--- src/rtl/phy_pkg.sv ---
// rtl/phy_pkg.sv - constants and state encoding shared by the PHY serial link transmitter and receiver
package phy_pkg;

   localparam logic [7:0] IDLE_CHAR_DEFAULT  = 8'hBC;
   localparam int         SYNC_COUNT_DEFAULT = 4;

   typedef enum logic {
      SYNC   = 1'b0,
      ACTIVE = 1'b1
   } phy_state_e;

endpackage

--- src/rtl/paralelo_serial.sv ---
// rtl/paralelo_serial.sv - byte-to-serial lane transmitter with comma sync preamble and idle fill
// Bytes enter a single-entry hold register and are shifted out MSB-first, one bit per clk_32f.
module paralelo_serial
   import phy_pkg::*;
#(
   parameter logic [7:0]  IDLE_CHAR  = IDLE_CHAR_DEFAULT,
   parameter int unsigned SYNC_COUNT = SYNC_COUNT_DEFAULT
) (
   input  logic       clk_32f,
   input  logic       reset_L,
   input  logic [7:0] data_in,
   input  logic       valid_in,
   output logic       ready_out,
   output logic       data_out,
   output logic       active_out,
   output logic       collision_out
);

   localparam logic [3:0] SYNC_LAST = 4'(SYNC_COUNT - 1);

   phy_state_e r_state;
   phy_state_e w_state_next;

   logic [2:0] r_bit_cnt;
   logic [7:0] r_shift_reg;
   logic [7:0] r_hold_reg;
   logic       r_hold_full;
   logic [3:0] r_sync_cnt;
   logic       r_active;
   logic       r_collision;

   logic       w_boundary;
   logic       w_accept;
   logic       w_drain;
   logic       w_sync_inc;
   logic       w_active_next;
   logic [7:0] w_load_byte;

   assign w_boundary = (r_bit_cnt == 3'd7);
   assign w_accept   = valid_in && !r_hold_full;

   always_ff @(posedge clk_32f or negedge reset_L) begin
      if (!reset_L) begin
         r_state <= SYNC;
      end else begin
         r_state <= w_state_next;
      end
   end

   // Leave SYNC on the boundary that loads the last preamble comma.
   always_comb begin
      w_state_next = r_state;
      unique case (r_state)
         SYNC: begin
            if (w_boundary && (r_sync_cnt == SYNC_LAST)) begin
               w_state_next = ACTIVE;
            end
         end
         ACTIVE: begin
            w_state_next = ACTIVE;
         end
         default: begin
            w_state_next = SYNC;
         end
      endcase
   end

   always_comb begin
      w_active_next = 1'b0;
      w_sync_inc    = 1'b0;
      w_drain       = 1'b0;
      w_load_byte   = IDLE_CHAR;
      unique case (r_state)
         SYNC: begin
            w_sync_inc = w_boundary;
         end
         ACTIVE: begin
            w_active_next = 1'b1;
            w_drain       = w_boundary && r_hold_full;
            if (r_hold_full) begin
               w_load_byte = r_hold_reg;
            end
         end
         default: begin
            w_active_next = 1'b0;
         end
      endcase
   end

   always_ff @(posedge clk_32f or negedge reset_L) begin
      if (!reset_L) begin
         r_bit_cnt   <= 3'd0;
         r_shift_reg <= 8'd0;
         r_sync_cnt  <= 4'd0;
         r_active    <= 1'b0;
      end else begin
         r_bit_cnt <= r_bit_cnt + 3'd1;
         if (w_boundary) begin
            r_shift_reg <= w_load_byte;
         end else begin
            r_shift_reg <= {r_shift_reg[6:0], 1'b0};
         end
         if (w_sync_inc) begin
            r_sync_cnt <= r_sync_cnt + 4'd1;
         end
         r_active <= w_active_next;
      end
   end

   // Accept and drain are mutually exclusive: accept needs an empty holder, drain a full one.
   always_ff @(posedge clk_32f or negedge reset_L) begin
      if (!reset_L) begin
         r_hold_reg  <= 8'd0;
         r_hold_full <= 1'b0;
         r_collision <= 1'b0;
      end else begin
         if (w_accept) begin
            r_hold_reg  <= data_in;
            r_hold_full <= 1'b1;
         end else if (w_drain) begin
            r_hold_full <= 1'b0;
         end
         r_collision <= w_accept && (data_in == IDLE_CHAR);
      end
   end

   assign ready_out     = !r_hold_full;
   assign data_out      = r_shift_reg[7];
   assign active_out    = r_active;
   assign collision_out = r_collision;

endmodule
--- config.mk ---
export PLATFORM = ihp-sg13g2
export DESIGN_NAME = paralelo_serial
export DESIGN_NICKNAME = d
export VERILOG_FILES = /design/src/rtl/phy_pkg.sv /design/src/rtl/paralelo_serial.sv
export SDC_FILE = /design/constraint.sdc
export NUM_CORES = 1
export LEC_CHECK = 0
export BUFFER_PORTS_ARGS = -buffer_cell sg13g2_buf_2
export CORE_MARGIN = 25
export CORE_UTILIZATION = 49
export DETAILED_ROUTE_END_ITERATION = 8
export GPL_TIMING_DRIVEN = 0
export PLACE_DENSITY = 0.79
export REMOVE_ABC_BUFFERS = 1
export SLEW_MARGIN = 20
export SYNTH_ARGS = -nofsm -noshare
export SYNTH_HDL_FRONTEND = slang
export SYNTH_SLANG_ARGS = --single-unit
--- constraint.sdc ---
create_clock -name clk_32f -period 0.8 [get_ports clk_32f]
set_input_delay 0.2 -clock clk_32f [delete_from_list [all_inputs] [get_ports clk_32f]]
set_output_delay 0.2 -clock clk_32f [all_outputs]
set_load 0.05 [all_outputs]
==> results by group, run 1 <==
Setup path
  • Crit path max fanout: 5
  • CP Launch Type: flop
  • Worst Setup Path Type: reg2reg
  • Crit. End Element: flop
  • Worst path arrival time: between 900 and 1000 ps
  • Worst path required time: 880 ps

Drt
  • DRC violations left: 0
  • Routed WL: around 2900 µm
  • Drt via density: ~5.5
  • Antenna Nets Post-Route: 0
  • DR pass1 iterations: 4
  • DR vias: between 600 and 700
  • Drt initial violations: 38
  • WL per Instance: between 20 and 25 µm

Cells and area
  • Final non-filler cell total: 125
  • Area Growth Syn to Fin: 21.98%
  • Fin area: 2397 µm²
  • Multi-input logic area: ~610 µm²
  • Seq. cell area: 1330 µm²
  • # diodes: 0
  • Fillcell total: ~190
  • Final-stage net count: ~140
  • Fraction of layout cells with a size suffix above 1: 0.3600

Timing
  • Final setup violation count: 13
  • Max Slew Vio Count: 0
  • Setup WS post-layout: -72.76 ps
  • Pins over their fanout limit: 0
  • Slew headroom: 0.9168
  • Post-Route Setup TNS: -486.7 ps
  • Hold WS: approximately 140 ps
  • Tmin final: around 870 ps
  • RSZ-0062 raised after global routing: true
  • Worst-Margin Slew: 208.6 ps
  • Clock Skew: roughly 8.1 ps
  • Max Freq: 1.146 GHz
  • Count of final hold-check violations: 0
  • Final period util: 1.091

Power
  • Logic pwr share: 0.059
  • Worst VDD drop: 6.673 mV
  • Sw frac: 0.1432
  • Design internal power: 2.083 mW
  • Clock network fraction of design power: 0.156
  • Seq pwr share: 0.785
  • P_sw: approximately 0.35 mW
  • Power per cell area: roughly 1000 nW/µm²
  • Leak Pwr: about 100 nW

Placement
  • Port bufs: 14
  • DP Worst Slack: -295.6 ps
  • Placed cell count: around 110
  • Final GP Congestion: roughly 0.5
  • DP HPWL: around 2100 µm
  • Area after DPL: about 2100 µm²

Clock tree
  • Root Buffer: buf_2
  • Cts hold-fix bufs: 0
  • Clock Latency Late Sink: ~200 ps
  • CTS clock-pin slew for the worst setup and hold paths: about 70 ps
  • # clock sinks: 27
  • CTS tree: built
  • CTS max path bufs: 2
  • H-Tree Depth: 2
  • TritonCTS buffer count: 5

Synthesis
  • Area contributors post-synth: dfrbpq_1 (67%), mux2_1 (7.4%), inv_1 (3.3%)
  • Sequential area share after synthesis: 0.6731
  • Synthesized area per cell: 22.08 µm²
  • Synth cell types: 20
  • Area fraction of the dominant cell type after synthesis: 0.6731
  • #FFs+latches synth: 27
  • Post-Synthesis Cells: a little under 90
  • Ys Warns: 1
  • Synthesized area: 1965 µm²
  • Cell taking the most area after synthesis: dfrbpq_1

Floorplan
  • Tap Count: 0
  • Core area: approximately 3800 µm²
  • Die width: around 110 µm
  • I/O pin cnt: 15
  • Initial Utilization: 0.5167
  • Total number of placement rows: 16
  • Die area: 12840 µm²
  • Die Height: 113.3 µm

Run status
  • Failing checks: setup timing
  • Run status: complete, but fails checks

Global routing
  • Vias in the first global route: approximately 760
  • Initial antenna violation count: 0
  • Overflow after GRT: 0
  • All-layer global routing usage: 0.03452
  • Global-route wire length before repair: 4788 µm
  • Largest net degree at the start of global routing: 9

Run
  • Max-Cap Viols: 0

Min path
  • Worst Hold Class: in2reg
[kinds of logic after synthesis]
family                    share of synthesized area
muxes                                       0.07387
AOI/OAI and AO/OA                           0.03693
DFF                                          0.6731
buffers and inverters                       0.05171
xor gates and xnor gates                    0.04432
and+or+nand+nor                              0.1200
[final cells by class]
| cell class | instances | area share |
|---|---|---|
| clock buffer | 5 | 0.01893 |
| multi-input combinational | 47 | 0.2528 |
| clock inverter | 1 | 0.002271 |
| sequential | 27 | 0.5549 |
| timing repair buffer | 33 | 0.1431 |
| inverter | 12 | 0.02801 |
[cells in the mapped netlist]
library cell / number
xor2_1: 3
a21oi_1: 6
nand4_1: 1
mux2_1: 8
buf_1: 1
buf_4: 2
or2_1: 1
and2_1: 1
nand3_1: 3
nor4_2: 1
dfrbpq_1: 27
nand3b_1: 1
nor4_1: 2
xnor2_1: 3
nor2b_1: 1
nor3_1: 7
inv_1: 12
nor2_1: 2
o21ai_1: 2
nand2_1: 5
[cell usage in the layout (no fill, tap or decap), drive strengths merged]
cell and instances:
nand4 1, a21oi 6, nand3b 1, buf 38, nor2b 1, nand2 5
inv 13, nor3 7, mux2 8, xor2 3, o21ai 2, or2 1
dfrbpq 27, nor2 2, nand3 3, nor4 3, and2 1, xnor2 3
[final timing paths]
| kind | slack (ps) | depth (start not counted) | from | endpoint |
|---|---|---|---|---|
| setup / recovery | -70 | 5 | r_bit_cnt[1] | r_sync_cnt[2] |
| hold reg to reg | 220 | 0 | r_state | active_out |
| min in group asynchronous | 320 | 2 | reset_L | r_sync_cnt[3] |
| hold / removal | 140 | 2 | data_in[0] | collision_out |
| setup reg to reg | -70 | 5 | r_bit_cnt[1] | r_sync_cnt[2] |
| max in group asynchronous | 90 | 4 | reset_L | r_shift_reg[5] |
[per-layer routing]
metal / part of all wire / wire length, µm / GRT usage
Metal2: 0.52 / 1475 / 0.08569
Metal5: 0.0014 / 4 / 0
Metal3: 0.48 / 1357 / 0.05586
Metal4: 0.0053 / 15 / 0
[metrics by stage]
stage,util,power [mW]
after CTS,0.6193,2.432
final,0.6302,2.431
after global routing,0.6302,2.506
after floorplan,-,2.004
after detailed placement,0.5577,2.068
after global placement,0.5406,2.057
[critical path, stage by stage, from the launching register on]
cell and delay, ps:
dfrbpq_2 210, nand3_1 150, buf_2 140, buf_1 80
nor3_2 80, xnor2_1 100
[power by group through the flow]
stage | clock, mW | combinational, mW | sequential, mW
floorplan | 0 | 0.0657 | 1.94
global placement | 0 | 0.123 | 1.93
detailed placement | 0 | 0.133 | 1.94
CTS | 0.384 | 0.140 | 1.91
global route | 0.438 | 0.158 | 1.91
finish | 0.380 | 0.143 | 1.91
[what timing repair did]
item | CTS | global route
gates resized for setup | 24 | 5
pin swaps | 5 | 9
gates cloned | 0 | 0
setup buffers | 9 | 2
setup endpoints to repair | 30 | 15
No activity file was read; power rests on OpenSTA's default activity.
==> inputs of run 2 (changes only) <==
--- a/config.mk
+++ b/config.mk
@@ -12,6 +12,7 @@
 export GPL_TIMING_DRIVEN = 0
 export PLACE_DENSITY = 0.79
 export REMOVE_ABC_BUFFERS = 1
+export SKIP_LAST_GASP = 1
 export SLEW_MARGIN = 20
 export SYNTH_ARGS = -nofsm -noshare
 export SYNTH_HDL_FRONTEND = slang
==> results by group, run 2 (synthesized netlist as in run 1, its figures left out) <==
Floorplan
  • Total number of placement rows: 16 (unchanged)
  • Tap Count: 0 (unchanged)
  • Initial Utilization: 0.5167 (unchanged)
  • I/O pin cnt: 15 (unchanged)
  • Die area: 12840 µm² (unchanged)
  • Die Height: 113.3 µm (unchanged)
  • Core area: 3803 µm² (unchanged)
  • Die width: 113.3 µm (unchanged)

Timing
  • Max Freq: 1.119 GHz (-2.4%)
  • Worst-Margin Slew: 211.7 ps (+3.107 ps)
  • Max Slew Vio Count: 0 (unchanged)
  • Slew headroom: 0.9156 (-0.001239)
  • Final period util: 1.117 (+0.02631)
  • Clock Skew: 8.551 ps (+0.4685 ps)
  • Tmin final: 893.8 ps (+21.05 ps)
  • Pins over their fanout limit: 0 (unchanged)
  • RSZ-0062 raised after global routing: true
  • Final setup violation count: 13 (unchanged)
  • Setup WS post-layout: -93.81 ps (-21.05 ps)
  • Count of final hold-check violations: 0 (unchanged)
  • Post-Route Setup TNS: -597.9 ps (-111.1 ps)

Drt
  • DR vias: 698 (+2.3%)
  • Routed wl Metal4: 12 µm (-20%)
  • Routed WL: 2915 µm (+2.1%)
  • Metal3 routed wirelength: 1372 µm (+1.1%)
  • DRC violations left: 0 (unchanged)
  • DR pass1 iterations: 5 (+1)
  • Antenna Nets Post-Route: 0 (unchanged)
  • Drt initial violations: 24 (-37%)
  • Drt via density: 5.496 (+0.73%)
  • Metal2 wire length: 1526 µm (+3.5%)
  • WL per Instance: 22.95 µm (+0.53%)

Setup path
  • Setup crit start: r_bit_cnt[1]
  • R2R Setup Slk: -90 ps (-20 ps)
  • Reg2Reg Depth: 5 (unchanged)
  • Worst Setup Path Type: reg2reg
  • Crit path max fanout: 5 (unchanged)
  • Crit. End Element: flop
  • CP Launch Type: flop
  • Worst path arrival time: 960 ps (about the same)
  • Reg2reg end: r_sync_cnt[0]
  • Worst path required time: 860 ps (-20 ps)
  • Critical R2R Launch: r_bit_cnt[1]

Placement
  • DP Worst Slack: -295.6 ps (unchanged)
  • Final GP Congestion: 0.4996 (unchanged)
  • Area after DPL: 2121 µm² (unchanged)
  • DP HPWL: 2083 µm (unchanged)
  • Port bufs: 14 (unchanged)

Cells and area
  • Multi-input logic area: 606.0 µm² (unchanged)
  • Commonest cells after routing, fill and taps aside: dfrbpq_1 (23), buf_2 (23), inv_1 (12), buf_1 (11), mux2_1 (8)
  • Seq. cell area: 1330 µm² (unchanged)
  • # diodes: 0 (unchanged)
  • Fraction of layout cells with a size suffix above 1: 0.3543 (-0.005669)
  • Fin area: 2411 µm² (+0.61%)
  • Fillcell total: 191 (-0.52%)
  • Fin util: 0.6341 (+0.003817)
  • Area Growth Syn to Fin: 22.71%
  • Final-stage net count: 139 (+1.5%)

Global routing
  • Overflow after GRT: 0 (unchanged)
  • Vias in the first global route: 763 (+0.13%)
  • GR Util Metal4: 0 (unchanged)
  • Initial antenna violation count: 0 (unchanged)
  • Metal3 GRT Util: 0.05586 (unchanged)
  • GRT Max-Usage Layer: Metal2
  • Largest net degree at the start of global routing: 9 (unchanged)
  • Global-route wire length before repair: 4752 µm (-0.75%)
  • Grt Metal2 use: 0.08305 (-0.002643)
  • All-layer global routing usage: 0.03394 (-0.0005726)

Min path
  • Worst Hold Depth: 2 (unchanged)
  • Hold path start: data_in[0]
  • Worst Hold Class: in2reg
  • Hold Path Sink: collision_out

Clock tree
  • H-Tree Depth: 2 (unchanged)
  • # clock sinks: 27 (unchanged)
  • CTS tree: built
  • Root Buffer: buf_2
  • CTS max path bufs: 2 (unchanged)
  • TritonCTS buffer count: 5 (unchanged)
  • CTS clock-pin slew for the worst setup and hold paths: 70 ps (about the same)
  • Clock Latency Late Sink: 190 ps (about the same)

Power
  • Leak Pwr: 100.5 nW (-0.94%)
  • PnR Total Power: 2.428 mW (-0.11%)
  • Worst VDD drop: 8.543 mV (+28%)
  • Power per cell area: 1007 nW/µm² (-0.71%)

Run
  • Max-Cap Viols: 0 (unchanged)

Run status
  • Run status: complete, but fails checks
  • Failing checks: setup timing
-- run 2: worst max-delay path by stage --
stage          cells past startpoint              to  slack, ps
2_1_floorplan                      3   r_sync_cnt[3]       -280
3_3_place_gp                       3   r_sync_cnt[3]       -460
3_5_place_dp                       4  r_shift_reg[3]       -300
4_1_cts                            4   r_sync_cnt[3]        -80
5_1_grt                            5   r_sync_cnt[0]       -160
6_report                           5   r_sync_cnt[0]        -90
-- run 2: critical path, cell delays in order (launching register included) --
cell and delay [ps]:
dfrbpq_2 210, nand3_1 160, buf_2 140, buf_1 90
nor2_2 70, xnor2_1 100
-- run 2: cell type report --
cell class	instances	share of cell area
timing repair buffer	35	0.1482
sequential	27	0.5515
multi-input combinational	47	0.2513
clock buffer	5	0.01881
clock inverter	1	0.002257
inverter	12	0.02784
-- run 2: layer usage --
metal	share of wire	vias up
Metal5	0.0014	-
Metal1	-	391
Metal2	0.52	301
Metal3	0.47	4
Metal4	0.0041	2
-- run 2: timing repair --
action	4_1_cts	5_1_grt
hold buffers	0	0
endpoints found under the setup margin	30	15
gates resized for setup	23	4
setup buffers	9	4
pin swaps	4	9
-- run 2: per-stage QoR --
stage                     hold slack [ps]  cells
after floorplan                     252.7     86
after global placement              259.9    100
after detailed placement            200.3    109
after CTS                           134.2    124
after global routing                115.4    127
final                               143.5    127
-- run 2: where the power goes --
part | internal (mW) | switching (mW)
clock network | 0.130 | 0.244
registers | 1.88 | 0.0268
logic | 0.0739 | 0.0723
total | 2.09 | 0.343
==> inputs of run 3 (changes only) <==
--- a/config.mk
+++ b/config.mk
@@ -6,11 +6,11 @@
 export NUM_CORES = 1
 export LEC_CHECK = 0
 export BUFFER_PORTS_ARGS = -buffer_cell sg13g2_buf_2
-export CORE_MARGIN = 25
-export CORE_UTILIZATION = 49
+export CORE_AREA = 25 25 88 91
 export DETAILED_ROUTE_END_ITERATION = 8
+export DIE_AREA = 0 0 113 116
 export GPL_TIMING_DRIVEN = 0
-export PLACE_DENSITY = 0.79
+export PLACE_DENSITY = 0.78
 export REMOVE_ABC_BUFFERS = 1
 export SKIP_LAST_GASP = 1
 export SLEW_MARGIN = 20
==> constraint.sdc (replaced) <==
create_clock -name clk_32f -period 1 [get_ports clk_32f]
set_input_delay 0.25 -clock clk_32f [delete_from_list [all_inputs] [get_ports clk_32f]]
set_output_delay 0.25 -clock clk_32f [all_outputs]
set_load 0.05 [all_outputs]
==> results by group, run 3 (synthesized netlist as in run 1, its figures left out) <==
Run status
  • Run status: finished clean

Drt
  • DR vias: 705 (+1.0%)
  • Drt initial violations: 25 (+4.2%)
  • WL per Instance: 24.43 µm (+6.4%)
  • Antenna Nets Post-Route: 0 (unchanged)
  • Routed WL: 2907 µm (-0.27%)
  • Drt via density: 5.924 (+7.8%)
  • DRC violations left: 0 (unchanged)
  • DR pass1 iterations: 4 (-1)

Timing
  • Final setup violation count: 0 (-13)
  • Slew headroom: 0.9062 (-0.009383)
  • Pins over their fanout limit: 0 (unchanged)
  • Max Slew Vio Count: 0 (unchanged)
  • Tmin final: about 900 ps
  • Final period util: 0.9250
  • RSZ-0062 raised after global routing: true
  • Clock Skew: 4.747 ps (-3.804 ps)
  • Max Freq: between 1 and 1.5 GHz
  • Hold WS: 177.5 ps (+34.03 ps)
  • Count of final hold-check violations: 0 (unchanged)
  • Worst-Margin Slew: 235.2 ps (+23.53 ps)

Placement
  • DP HPWL: 2230 µm (+7.1%)
  • Final GP Congestion: 0.4674 (-6.4%)
  • Port bufs: 14 (unchanged)

Setup path
  • Critical R2R Launch: r_bit_cnt[0]
  • Setup crit start: r_hold_full
  • Crit. End Element: primary output
  • Worst path required time: 750 ps (-110 ps)
  • Crit path max fanout: 5 (unchanged)
  • Worst path arrival time: 680 ps (-280 ps)
  • Crit-path slowest cell: dfrbpq_1
  • Crit-path max cell delay: 260 ps (+50 ps)
  • Cell Chain, Critical Path: inv_1, buf_2
  • Worst Setup Path Type: reg2out
  • CP Launch Type: flop

Run
  • Max-Cap Viols: 0 (unchanged)

Cells and area
  • Fraction of layout cells with a size suffix above 1: 0.2353 (-0.1190)
  • Final-stage net count: 131 (-5.8%)
  • Fillcell total: 209 (+9.4%)
  • # diodes: 0 (unchanged)
  • Commonest cells after routing, fill and taps aside: dfrbpq_1 (25), buf_2 (20), inv_1 (13), buf_1 (10), mux2_1 (8)
  • Fin util: 0.5575 (-0.07660)
  • Most common cell after layout, fill and taps aside: dfrbpq_1
  • Area Growth Syn to Fin: 13.76%

Floorplan
  • Die Height: 116 µm (+2.4%)
  • Die width: 113 µm (-0.29%)
  • Tap Count: 0 (unchanged)
  • Total number of placement rows: 17 (+1)
  • I/O pin cnt: 15 (unchanged)
  • Die area: 13110 µm² (+2.1%)
  • Initial Utilization: 0.4900 (-0.02665)
  • Core area: 4010 µm² (+5.4%)

Global routing
  • Largest net degree at the start of global routing: 9 (unchanged)
  • Overflow after GRT: 0 (unchanged)
  • Vias in the first global route: 767 (+0.52%)
  • All-layer global routing usage: 0.03374 (-0.0002063)
  • Initial antenna violation count: 0 (unchanged)
  • Global-route wire length before repair: 4867 µm (+2.4%)

Min path
  • Hold path start: data_in[0]
  • Worst Hold Class: in2reg

Power
  • Leak Pwr: 122.6 nW (+22%)
  • Worst VDD drop: 4.563 mV (-47%)
  • Power per cell area: 869.7 nW/µm² (-14%)

Clock tree
  • Cts hold-fix bufs: 0 (unchanged)
  • TritonCTS buffer count: 5 (unchanged)
  • CTS max path bufs: 2 (unchanged)
  • Root Buffer: buf_2
  • CTS clock-pin slew for the worst setup and hold paths: 70 ps (about the same)
  • H-Tree Depth: 2 (unchanged)
  • # clock sinks: 27 (unchanged)
  • Clock Latency Late Sink: 200 ps (about the same)
  • CTS tree: built
[run 3: cell types whose count changed in the layout (fill, tap and decap cells not counted), moves of 2 or more]
cell      change
nor3_1        +5
nor3_2        -5
buf_2         -3
buf_8         -3
dfrbpq_1      +2
dfrbpq_2      -2
nor2_1        +2
nor2_2        -2
[run 3: where the power goes]
part           total, mW  switching [mW]  internal, mW
sequential          1.53          0.0217          1.50
clock              0.308           0.204         0.104
combinational      0.111          0.0569        0.0543
total               1.94           0.282          1.66
[run 3: repair_timing]
action                     4_1_cts  5_1_grt
pin swaps                        1        0
setup endpoints to repair        7        6
setup buffers                    1        2
gates resized for setup          3        7
[run 3: metal layers]
layer   track usage  part of all wire  wire [µm]  vias up
Metal1            -                 -          -      374
Metal2      0.09107              0.58       1692      327
Metal3      0.04815              0.41       1197        4
Metal4            0            0.0062         18        0
Metal5            0                 0          0        -
[run 3: layout make-up]
class                      count  area (µm²)  share of cell area
inverter                      12       65.32             0.02922
clock buffer                   5       45.36             0.02029
multi-input combinational     47       555.2              0.2484
sequential                    27        1326              0.5933
timing repair buffer          27       237.7              0.1063
clock inverter                 1       5.443            0.002435
[run 3: per-stage QoR]
stage / TNS, ps / instances / area (µm²) / worst slack [ps] / power (mW)
after floorplan: -312.8 / 86 / 1929 / -83.47 / 1.603
after global placement: -3357 / 100 / 2056 / -267.0 / 1.646
after detailed placement: -481.8 / 110 / 2128 / -128.0 / 1.659
after CTS: 0 / 117 / 2192 / 16.12 / 1.949
after global routing: -4.184 / 119 / 2235 / -4.184 / 2.004
final: 0 / 119 / 2235 / 74.96 / 1.944
[run 3: critical path: cells and delay by family (launching register included)]
| family | cells | cell delay [ps] |
|---|---|---|
| buf+inv | 2 | 210 |
| flops | 1 | 260 |
[run 3: final timing paths]
| path | to | slack [ps] | depth (start not counted) |
|---|---|---|---|
| setup / recovery | ready_out | 70 | 2 |
| hold reg to reg | active_out | 220 | 0 |
| setup reg to reg | r_sync_cnt[1] | 70 | 5 |
| max in group asynchronous | collision_out | 400 | 3 |
| min in group asynchronous | r_shift_reg[4] | 500 | 3 |
| hold / removal | collision_out | 180 | 2 |
